**src/rtl/uart_tx_stream.sv**
```systemverilog
// Byte-stream 8N1/8N2 UART transmitter with a one-entry holding register in
// front of the shifter, so back-to-back frames go out with no idle gap.
module uart_tx_stream #(
    parameter int CLKS_PER_BIT = 868,
    parameter int STOP_BITS    = 1
) (
    input  logic       clk,
    input  logic       rst,
    input  logic [7:0] data_i,
    input  logic       valid_in,
    output logic       ready_in,
    output logic       tx,
    output logic       busy
);

    localparam int CW = $clog2(CLKS_PER_BIT * STOP_BITS);
    localparam logic [CW-1:0] BIT_LAST  = CW'(CLKS_PER_BIT - 1);
    localparam logic [CW-1:0] STOP_LAST = CW'(CLKS_PER_BIT * STOP_BITS - 1);

    typedef enum logic [1:0] {IDLE, START, DATA, STOP} state_t;

    state_t        state, state_nx;
    logic [7:0]    hold_data;
    logic          hold_v, hold_v_nx;
    logic [7:0]    shift, shift_nx;
    logic [CW-1:0] baud_cnt, baud_cnt_nx;
    logic [2:0]    bit_idx, bit_idx_nx;
    logic          tx_nx;
    logic          load;
    logic          take;

    assign take     = valid_in & ~hold_v;
    assign ready_in = ~hold_v;
    assign busy     = (state != IDLE) | hold_v;

    always_ff @(posedge clk or posedge rst) begin
        if (rst) begin
            state     <= IDLE;
            hold_data <= '0;
            hold_v    <= 1'b0;
            shift     <= '0;
            baud_cnt  <= '0;
            bit_idx   <= '0;
            tx        <= 1'b1;
        end else begin
            state    <= state_nx;
            hold_v   <= hold_v_nx;
            shift    <= shift_nx;
            baud_cnt <= baud_cnt_nx;
            bit_idx  <= bit_idx_nx;
            tx       <= tx_nx;
            if (take)
                hold_data <= data_i;
        end
    end

    always_comb begin
        state_nx    = state;
        shift_nx    = shift;
        baud_cnt_nx = baud_cnt;
        bit_idx_nx  = bit_idx;
        load        = 1'b0;

        case (state)
            IDLE: begin
                if (hold_v)
                    load = 1'b1;
            end
            START: begin
                if (baud_cnt == BIT_LAST) begin
                    baud_cnt_nx = '0;
                    bit_idx_nx  = '0;
                    state_nx    = DATA;
                end else begin
                    baud_cnt_nx = baud_cnt + 1'b1;
                end
            end
            DATA: begin
                if (baud_cnt == BIT_LAST) begin
                    baud_cnt_nx = '0;
                    shift_nx    = {1'b0, shift[7:1]};
                    bit_idx_nx  = bit_idx + 1'b1;
                    if (bit_idx == 3'd7)
                        state_nx = STOP;
                end else begin
                    baud_cnt_nx = baud_cnt + 1'b1;
                end
            end
            STOP: begin
                if (baud_cnt == STOP_LAST) begin
                    baud_cnt_nx = '0;
                    if (hold_v)
                        load = 1'b1;
                    else
                        state_nx = IDLE;
                end else begin
                    baud_cnt_nx = baud_cnt + 1'b1;
                end
            end
            default: state_nx = IDLE;
        endcase

        // Loading from IDLE or the last stop cycle both start a fresh frame.
        if (load) begin
            shift_nx    = hold_data;
            baud_cnt_nx = '0;
            state_nx    = START;
        end

        hold_v_nx = hold_v;
        if (load)
            hold_v_nx = 1'b0;
        else if (take)
            hold_v_nx = 1'b1;

        // tx is registered from the next state so it lines up with that state.
        case (state_nx)
            START:   tx_nx = 1'b0;
            DATA:    tx_nx = shift_nx[0];
            default: tx_nx = 1'b1;
        endcase
    end

endmodule

```
**config.mk**
```make
export PLATFORM = ihp-sg13g2
export DESIGN_NAME = uart_tx_stream
export DESIGN_NICKNAME = d
export VERILOG_FILES = /design/src/rtl/uart_tx_stream.sv
export SDC_FILE = /design/constraint.sdc
export NUM_CORES = 1
export LEC_CHECK = 0
export BUFFER_PORTS_ARGS = -buffer_cell sg13g2_buf_1
export CORE_UTILIZATION = 59
export DETAILED_ROUTE_END_ITERATION = 10
export PLACE_DENSITY = 0.82
export SYNTH_ARGS = -nofsm -noshare
export SYNTH_HDL_FRONTEND = slang
export SYNTH_SLANG_ARGS = --single-unit
```
**constraint.sdc**
```tcl
create_clock -name clk -period 3.9 [get_ports clk]
set_input_delay 0.195 -clock clk [delete_from_list [all_inputs] [get_ports clk]]
set_output_delay 0.195 -clock clk [all_outputs]
set_load 0.02 [all_outputs]
```
==> flow_summary.yaml, run 1 <==
drt:
  detail_route.iter0.violations: 97
  wl_metal2_um: 2181
  remaining_antenna_violation_count_after_routing: 0
  detail_route.wirelength_um: 4163
  total_via_count_after_detailed_routing: 1184
  drc_errors: 0
  wl_per_cell_um: 22.03
  post_drt_via_cell_ratio: 6.265
  dr_wl_metal4_um: 182
  firstDrtPassIters: 4
  metal3RoutedLength_um: 1799
placement:
  placement.io_buffers: 13
  placedInstanceArea_sq_mm: 0.002928
  place_congestion: 0.4707
  dp.final_hpwl_um: 3193
clocking:
  clk_transition_reported_paths_ps: 60
  cts_resized: 0
  cts-buffers-inserted: 9
  maximum_number_of_buffers_from_clock_root_to_sink: 2
  cts_tree: "done"
  clock_latency_ps: 240
  cts_hold_buffers: 0
  cts.sinks: 33
  cts_htree_levels: 3
  cts_post_setup_buffers_inserted: 0
  cts_root_buffer: "sg13g2_buf_2"
sta:
  finalWorstPathRequiredPeriod_ps: 1467
  actual_slew_at_the_worst_max_slew_pin_ps: 333.0
  fanout_violations: 0
  setup_tns_final_ps: 0
  clock-skew-final_ps: 4.421
  timing.final.setup_violations: 0
  fmaxAchievable_ghz: 0.6819
  final.period_utilization_pct: 37.60
  grt_setup_unrepaired: "no"
  worst_slew_margin_rel_pct: 86.72
  final-hold-violation-count: 0
  slew_violations: 0
power:
  vdd_ir_drop_max_mv: 1.196
  power.density_mw_per_mm2: 197.8
  leakagePower_uw: 0.1007
setup_path:
  worst-endpoint-arrival_ps: 1590
  worstReg2RegEnd: "shift[2]$_DFFE_PP0P_"
  crit_top_cell: "sg13g2_o21ai_1"
  startpoint_type: "register"
  critPathCaptureType: "register"
  slowest_stage: "sg13g2_or4_1"
  ff2ff_path_depth: 7
  critical-path-max-stage-delay_ps: 260
  r2r-start: "baud_cnt[7]$_DFFE_PP0P_"
  worst_path_dominant_cell_family: "simple AND/OR/NAND/NOR gates"
  worst_ep_required_time_ps: 4020
  timing.critical_path.cells: "or3_1 > or4_1 > o21ai_1 > and2_1 > buf_1 > or2_1 > o21ai_1"
  timing.critical_path.buf_inv: 1
  r2r_setup_slk_ps: 2430
  critical_path_class: "reg -> reg"
  path_max_fanout: 7
final_layout:
  layout_cell_share_with_drive_strength_beyond_1_pct: 5.291
  final_cell_area_sq_mm: 0.003048
  antennaDiodeCount: 0
  syn_to_final_growth_pct: 7.900
  n_fill_cell: 202
  design.final.nets: 195
  multi_input_comb_area_sq_mm: 0.001071
  area.sequential_sq_mm: 0.001617
min_path:
  timing.hold.worst_endpoint: "hold_v$_DFFE_PP0P_"
  hold_class: "in -> reg"
  hold_path_startpoint: "valid_in"
  min_path_cells: 3
synthesis:
  compound_gate_fraction_of_synth_area_pct: 11.10
  post_synth.cell_area_avg_sq_um: 17.99
  ys.warnings.count: 1
  postSynthNetCount: 168
  synth_sequential_area_ratio_pct: 57.23
  post_synth_and_or_nand_nor_area_fraction_pct: 16.25
  dominant_combinational_cell_family_by_area_after_synthesis: "simple AND/OR/NAND/NOR gates"
  post_synth_num_cell_types: 24
  mux_contribution_to_synthesized_area_pct: 6.423
  postSynthRegisterBits: 33
  xor_xnor_portion_of_the_synthesized_cell_area_pct: 4.111
  post_synth_instance_area_sq_mm: 0.002825
  cells_after_synth: 157
die:
  floorplan.initialDensity_pct: 64.05
  fp.dieArea_sq_mm: 0.01086
  placement_rows: 17
  io_pins: 14
  core_region_area_sq_mm: 0.004411
  fp.dieH_um: 104.2
  chipWidth_um: 104.2
  tap-cell-count: 0
grt:
  via_count_of_the_first_global_routing_pass: 1170
  maximum_number_of_pins_on_one_net_before_global_route_repair: 9
  groute.usage.overall_pct: 6.002
  grt_overflow_total: 0
  antenna_found_initial: 0
  grt_pass1_wl_um: 7012
status:
  outcome: "completed"
job:
  maxCapViolCount: 0
==> layout by cell type (no fill, tap or decap), types with 3 or more instances in the layout <==
master / synthesis / layout
sg13g2_nand2b_1: 4 / 4
sg13g2_nand3_1: 4 / 4
sg13g2_and2_1: 3 / 3
sg13g2_mux2_1: 10 / 10
sg13g2_inv_1: 15 / 22
sg13g2_xnor2_1: 5 / 5
sg13g2_nand2_1: 11 / 11
sg13g2_nor2_1: 16 / 16
sg13g2_o21ai_1: 21 / 21
sg13g2_xor2_1: 3 / 3
sg13g2_buf_2: 3 / 9
sg13g2_dfrbpq_1: 33 / 33
sg13g2_a21oi_1: 4 / 4
sg13g2_buf_1: 2 / 22
sg13g2_a22oi_1: 8 / 8
==> Yosys cell counts <==
library cell / n / area (sq um)
sg13g2_nor2b_1: 2 / 18.14
sg13g2_buf_1: 2 / 14.52
sg13g2_and2_1: 3 / 27.22
sg13g2_mux2_1: 10 / 181.4
sg13g2_nor3_2: 1 / 16.33
sg13g2_nor3_1: 2 / 18.14
sg13g2_nand2_1: 11 / 79.83
sg13g2_nand2b_1: 4 / 36.29
sg13g2_nand3_1: 4 / 36.29
sg13g2_o21ai_1: 21 / 190.5
sg13g2_or3_1: 2 / 25.40
sg13g2_and3_1: 2 / 25.40
sg13g2_buf_4: 1 / 14.52
sg13g2_buf_2: 3 / 27.22
sg13g2_or2_1: 1 / 9.072
sg13g2_nor2_1: 16 / 116.1
sg13g2_a21oi_1: 4 / 36.29
sg13g2_dfrbpq_1: 33 / 1617
sg13g2_a22oi_1: 8 / 86.79
sg13g2_or4_1: 2 / 29.03
sg13g2_inv_1: 15 / 81.65
sg13g2_nand4_1: 2 / 21.77
sg13g2_xor2_1: 3 / 43.55
sg13g2_xnor2_1: 5 / 72.58
==> tightest hold or removal path, delay by kind of cell <==
| family | cells | cell delay [ps] |
|---|---|---|
| buffers and inverters | 2 | 90 |
| AOI/OAI and AO/OA | 1 | 50 |
==> registers in the layout, indices dropped and copies added (netlist names) <==
name       flops
state          2
baud_cnt      10
bit_idx        3
hold_v         1
shift          8
tx             1
hold_data      8
==> report_power, final <==
group / internal (uW) / total, uW / switching (uW)
Sequential: 458 / 461 / 3.18
Combinational: 6.25 / 12.6 / 6.33
Clock: 50.7 / 129 / 78.6
==> per-stage QoR <==
step / setup WS, ps / power (uW) / instances / hold slack [ps] / utilization, %
6_report: 2433 / 603.0 / 189 / 133.2 / 69.11
5_1_grt: 2290 / 622.0 / 189 / 113.0 / 69.11
4_1_cts: 2444 / 605.2 / 189 / 125.6 / 69.11
2_1_floorplan: 2630 / 475.0 / 157 / 261.7 / -
3_5_place_dp: 2464 / 481.1 / 173 / 286.6 / 66.39
3_3_place_gp: 2522 / 480.4 / 173 / 283.0 / 66.39
==> per-layer routing <==
layer	up-vias	share of wire (%)	global-route usage, %
Metal1	615	-	-
Metal2	525	52	15.73
Metal3	44	43	9.021
Metal4	0	4.4	0.1353
Metal5	-	0	0
==> worst max-delay path by stage <==
| stage | start | to | slack [ps] | cells past startpoint |
|---|---|---|---|---|
| 2_1_floorplan | baud_cnt[7]$_DFFE_PP0P_ | tx$_DFF_PP1_ | 2630 | 6 |
| 3_3_place_gp | baud_cnt[7]$_DFFE_PP0P_ | shift[5]$_DFFE_PP0P_ | 2520 | 7 |
| 3_5_place_dp | baud_cnt[7]$_DFFE_PP0P_ | shift[2]$_DFFE_PP0P_ | 2460 | 7 |
| 4_1_cts | baud_cnt[5]$_DFFE_PP0P_ | shift[2]$_DFFE_PP0P_ | 2440 | 7 |
| 5_1_grt | baud_cnt[5]$_DFFE_PP0P_ | shift[1]$_DFFE_PP0P_ | 2290 | 7 |
| 6_report | baud_cnt[7]$_DFFE_PP0P_ | shift[2]$_DFFE_PP0P_ | 2430 | 7 |
==> cell type report <==
class                      instances  area share [%]
clock inverter                     7           1.250
multi-input combinational        103           35.12
timing repair buffer              22           5.238
inverter                          15           2.679
clock buffer                       9           2.679
sequential                        33           53.04
==> kinds of logic after synthesis <==
logic type | count (synthesis)
and+or+nand+nor | 52
AOI/OAI and AO/OA | 33
DFF | 33
buffers and inverters | 21
muxes | 10
xor gates and xnor gates | 8
Power figures use the tool's default switching activity.
==> inputs of run 2 (changes only) <==
Settings changed: CORE_UTILIZATION 59 to 58, PLACE_DENSITY 0.82 to 0.81.
Clock period 3.9 ns to 1.5 ns, I/O delays scaled along.
==> flow_summary.yaml, run 2 (synthesized netlist as in run 1, its figures left out) <==
status:
  outcome: "completed"
power:
  vdd_ir_drop_max_mv: 3.458
  power.density_mw_per_mm2: 512.1
  leakagePower_uw: 0.1178
drt:
  remaining_antenna_violation_count_after_routing: 0
  post_drt_via_cell_ratio: 6.272
  detail_route.wirelength_um: 4203
  detail_route.iter0.violations: 96
  total_via_count_after_detailed_routing: 1198
  wl_per_cell_um: 22.01
  drc_errors: 0
  firstDrtPassIters: 4
setup_path:
  critical_path_class: "reg -> reg"
  critPathCaptureType: "register"
  path_max_fanout: 7
  worst-endpoint-arrival_ps: 1450
  startpoint_type: "register"
  worst_ep_required_time_ps: 1600
sta:
  fmaxAchievable_ghz: 0.7413
  finalWorstPathRequiredPeriod_ps: 1349
  worst_slew_margin_rel_pct: 87.30
  final-hold-violation-count: 0
  actual_slew_at_the_worst_max_slew_pin_ps: 318.5
  final.period_utilization_pct: 89.93
  timing.final.setup_violations: 0
  slew_violations: 0
  setup_tns_final_ps: 0
  clock-skew-final_ps: 9.166
  fanout_violations: 0
  grt_setup_unrepaired: "no"
  hold_ws_ps: 21.31
grt:
  via_count_of_the_first_global_routing_pass: 1158
  grt_overflow_total: 0
  grt_pass1_wl_um: 7027
  antenna_found_initial: 0
  groute.usage.overall_pct: 5.936
  maximum_number_of_pins_on_one_net_before_global_route_repair: 9
final_layout:
  layout_cell_share_with_drive_strength_beyond_1_pct: 6.806
  max_ffs_per_register: 10
  design.final.nets: 197
  syn_to_final_growth_pct: 8.606
  largest-register: "baud_cnt"
  mostFrequentLayoutCells: "33 x sg13g2_dfrbpq_1, 23 x sg13g2_buf_1, 22 x sg13g2_inv_1"
  finish.cell_count_without_fillers: 191
  largest_registers_in_the_final_layout: "baud_cnt x10, hold_data x8, shift x8"
  final_common_cell: "sg13g2_dfrbpq_1"
  antennaDiodeCount: 0
  n_fill_cell: 226
  final_cell_area_sq_mm: 0.003068
die:
  core_region_area_sq_mm: 0.004703
  chipWidth_um: 104.8
  fp.dieArea_sq_mm: 0.01098
  io_pins: 14
  placement_rows: 18
  fp.dieH_um: 104.8
  floorplan.initialDensity_pct: 60.07
  tap-cell-count: 0
job:
  maxCapViolCount: 0
placement:
  dp_cell_count: 174
  place_congestion: 0.5135
  placement.io_buffers: 13
  dp.final_hpwl_um: 3200
  placedInstanceArea_sq_mm: 0.002936
min_path:
  hold_class: "in -> reg"
clocking:
  maximum_number_of_buffers_from_clock_root_to_sink: 2
  clk_transition_reported_paths_ps: 60
  cts-buffers-inserted: 9
  cts_root_buffer: "sg13g2_buf_2"
  cts_tree: "done"
  cts_hold_buffers: 0
  clock_latency_ps: 230
  cts_htree_levels: 3
  cts.sinks: 33
-- run 2: final timing paths --
kind / cells after the start / startpoint / slack (ps) / endpoint
hold reg to reg: 2 / baud_cnt[8]$_DFFE_PP0P_ / 300 / baud_cnt[8]$_DFFE_PP0P_
hold / removal: 3 / valid_in / 20 / hold_v$_DFFE_PP0P_
setup / recovery: 6 / baud_cnt[0]$_DFFE_PP0P_ / 150 / tx$_DFF_PP1_
min in group asynchronous: 2 / rst / 160 / baud_cnt[2]$_DFFE_PP0P_
setup reg to reg: 6 / baud_cnt[0]$_DFFE_PP0P_ / 150 / tx$_DFF_PP1_
max in group asynchronous: 3 / rst / 1040 / baud_cnt[4]$_DFFE_PP0P_
-- run 2: report_power, final --
| part | internal (uW) | switching, uW | total [uW] |
|---|---|---|---|
| logic | 16.6 | 16.0 | 32.6 |
| registers | 1190 | 9.45 | 1200 |
| clock network | 132 | 207 | 339 |
| total | 1340 | 232 | 1570 |
-- run 2: metrics by stage --
stage / power, uW / utilization, % / worst slack, ps
2_1_floorplan: 1235 / - / 230.1
3_5_place_dp: 1252 / 62.42 / 97.07
6_report: 1571 / 65.24 / 151.0
4_1_cts: 1577 / 64.97 / 67.61
5_1_grt: 1623 / 65.24 / 15.14
3_3_place_gp: 1250 / 62.42 / 164.6
-- run 2: layer usage --
layer	GRT usage, %	up-vias	routed length [um]
Metal1	-	618	-
Metal2	17.05	531	2335
Metal3	7.849	47	1647
Metal4	0.08973	2	212
Metal5	0	-	7
-- run 2: final cells by class --
type / instances / area [sq um] / area share (%)
Sequential cell: 33 / 1617 / 52.69
Multi-Input combinational cell: 103 / 1074 / 35.01
Timing Repair Buffer: 24 / 176.0 / 5.736
Clock buffer: 9 / 81.65 / 2.661
Inverter: 15 / 81.65 / 2.661
Clock inverter: 7 / 38.10 / 1.242
-- run 2: critical path: stages (launching register included) --
cell             delay (ps)
sg13g2_dfrbpq_1         250
sg13g2_nand3_1          140
sg13g2_or4_1            290
sg13g2_o21ai_1          110
sg13g2_and2_2           170
sg13g2_mux2_1           180
sg13g2_o21ai_1           90
-- run 2: what timing repair did --
action | in CTS | in global routing
setup buffers | 0 | 1
resized for setup | 0 | 3
endpoints found under the setup margin | 0 | 7
hold endpoints to repair | 0 | 0
==> inputs of run 3 (changes only) <==
Settings changed: CORE_UTILIZATION 58 to 59, GPL_TIMING_DRIVEN set to 0, PLACE_DENSITY 0.81 to 0.82.
Clock period 1.5 ns to 1.65 ns, I/O delays scaled along.
==> flow_summary.yaml, run 3 (synthesized netlist as in run 1, its figures left out) <==
setup_path:
  ff2ff_path_depth: 7
  worst_ep_required_time_ps: 1760
  startpoint_type: "register"
  worst_path_dominant_cell_family: "simple AND/OR/NAND/NOR gates"
  path_max_fanout: 8
  critPathCaptureType: "register"
  r2r-start: "baud_cnt[2]$_DFFE_PP0P_"
  worst-endpoint-arrival_ps: 1630
  critical-path-max-stage-delay_ps: 250
  timing.critical_path.cells: "or3_1 > or4_1 > nor3_2 > buf_1 > mux2_1 > mux2_1 > o21ai_1"
  worstSetupPathDepth: 7
  timing.critical_path.buf_inv: 1
  critical_path_class: "reg -> reg"
  crit_top_cell: "sg13g2_mux2_1"
  setup.worst_path.start: "baud_cnt[2]$_DFFE_PP0P_"
  slowest_stage: "sg13g2_or4_1"
clocking:
  clock_latency_ps: 240
  maximum_number_of_buffers_from_clock_root_to_sink: 2
  cts_post_setup_buffers_inserted: 0
  cts_htree_levels: 3
  cts_root_buffer: "sg13g2_buf_2"
  cts_tree: "done"
  cts-buffers-inserted: 9
  clk_transition_reported_paths_ps: 60
  cts.sinks: 33
drt:
  total_via_count_after_detailed_routing: 1196
  wl_per_cell_um: 21.65
  detail_route.wirelength_um: 4243
  post_drt_via_cell_ratio: 6.102
  firstDrtPassIters: 4
  drc_errors: 0
  remaining_antenna_violation_count_after_routing: 0
  detail_route.iter0.violations: 121
final_layout:
  largest-register: "baud_cnt"
  syn_to_final_growth_pct: 10.53
  largest_registers_in_the_final_layout: "baud_cnt x10, hold_data x8, shift x8"
  antennaDiodeCount: 0
  max_ffs_per_register: 10
  final_common_cell: "sg13g2_dfrbpq_1"
  mostFrequentLayoutCells: "33 x sg13g2_dfrbpq_1, 23 x sg13g2_buf_1, 22 x sg13g2_inv_1"
  design.final.nets: 202
  layout_cell_share_with_drive_strength_beyond_1_pct: 7.653
grt:
  maximum_number_of_pins_on_one_net_before_global_route_repair: 9
  grt.busiest_layer: "Metal2"
  grt_overflow_total: 0
  groute.usage.overall_pct: 6.070
  antenna_found_initial: 0
  metal2_usage_pct: 15.87
  groute.layer.metal4.usage_pct: 0.2254
  grt_pass1_wl_um: 7135
  via_count_of_the_first_global_routing_pass: 1190
  global_route.usage.metal3_pct: 9.088
power:
  vdd_ir_drop_max_mv: 3.132
  total_power_uw: 1434
  power.density_mw_per_mm2: 459.2
  leakagePower_uw: 0.09600
die:
  io_pins: 14
  core_region_area_sq_mm: 0.004411
  floorplan.initialDensity_pct: 64.05
  fp.dieArea_sq_mm: 0.01086
  chipWidth_um: 104.2
  tap-cell-count: 0
  fp.dieH_um: 104.2
  placement_rows: 17
job:
  maxCapViolCount: 0
sta:
  final-hold-violation-count: 0
  grt_setup_unrepaired: "no"
  hold_ws_ps: 23.94
  worst_slew_margin_rel_pct: 86.80
  final.period_utilization_pct: 92.44
  actual_slew_at_the_worst_max_slew_pin_ps: 330.9
  fanout_violations: 0
  clock-skew-final_ps: 12.08
  finalWorstPathRequiredPeriod_ps: 1525
  timing.final.setup_violations: 0
  fmaxAchievable_ghz: 0.6556
  setup_tns_final_ps: 0
  slew_violations: 0
status:
  outcome: "completed"
min_path:
  min_path_cells: 3
  hold_path_startpoint: "valid_in"
  hold_class: "in -> reg"
placement:
  dp.final_hpwl_um: 3017
  place_congestion: 0.4697
  placement.io_buffers: 13
## run 3: changes by cell type in the layout (fill, tap and decap cells not counted)
cell and delta:
sg13g2_and2_1 +1, sg13g2_and2_2 -1, sg13g2_buf_2 +3, sg13g2_buf_4 +1, sg13g2_dlygate4sd3_1 +1, sg13g2_or2_1 +1
sg13g2_or2_2 -1
## run 3: metrics by stage
stage | setup slack (ps) | utilization [%] | cell area [sq um] | instances
5_1_grt | 34.90 | 70.79 | 3123 | 196
3_5_place_dp | 156.0 | 67.67 | 2985 | 179
6_report | 124.7 | 70.79 | 3123 | 196
3_3_place_gp | 214.7 | 66.19 | 2919 | 170
4_1_cts | 98.82 | 70.38 | 3104 | 195
2_1_floorplan | 380.1 | - | 2825 | 157
## run 3: what timing repair did
item / 4_1_cts / 5_1_grt
setup endpoints to repair: 0 / 3
resized for setup: 0 / 1
hold buffers: 0 / 1
endpoints found under the hold margin: 0 / 1
## run 3: layer usage
| metal | up-vias | wire length (um) |
|---|---|---|
| Metal4 | 0 | 118 |
| Metal1 | 627 | - |
| Metal2 | 539 | 2371 |
| Metal3 | 30 | 1753 |
| Metal5 | - | 0 |
## run 3: tightest hold or removal path, delay by kind of cell
family | cells | cell delay [ps]
AO/OA/AOI/OAI | 1 | 50
buffers and inverters | 2 | 90
## run 3: final cells by class
class,instances,area (sq um)
plain buffers,6,56.25
clock buffers,9,81.65
clock inverters,7,38.10
fillers,207,1288
inverters,15,81.65
multi-input cells,103,1071
flip-flops and latches,33,1617
repair buffers,23,177.8
## run 3: where the power goes
group          total (uW)  switching (uW)  internal (uW)
registers            1090            7.48           1080
clock network         313             193            120
logic                31.6            15.1           16.4
total                1430             216           1220
## run 3: path summary, 6_finish.rpt
check | end | slack [ps]
setup / recovery | tx$_DFF_PP1_ | 120
hold / removal | hold_v$_DFFE_PP0P_ | 20
setup reg to reg | tx$_DFF_PP1_ | 120
hold reg to reg | shift[7]$_DFFE_PP0P_ | 300
max in group asynchronous | hold_data[3]$_DFFE_PP0P_ | 1090
min in group asynchronous | shift[4]$_DFFE_PP0P_ | 230
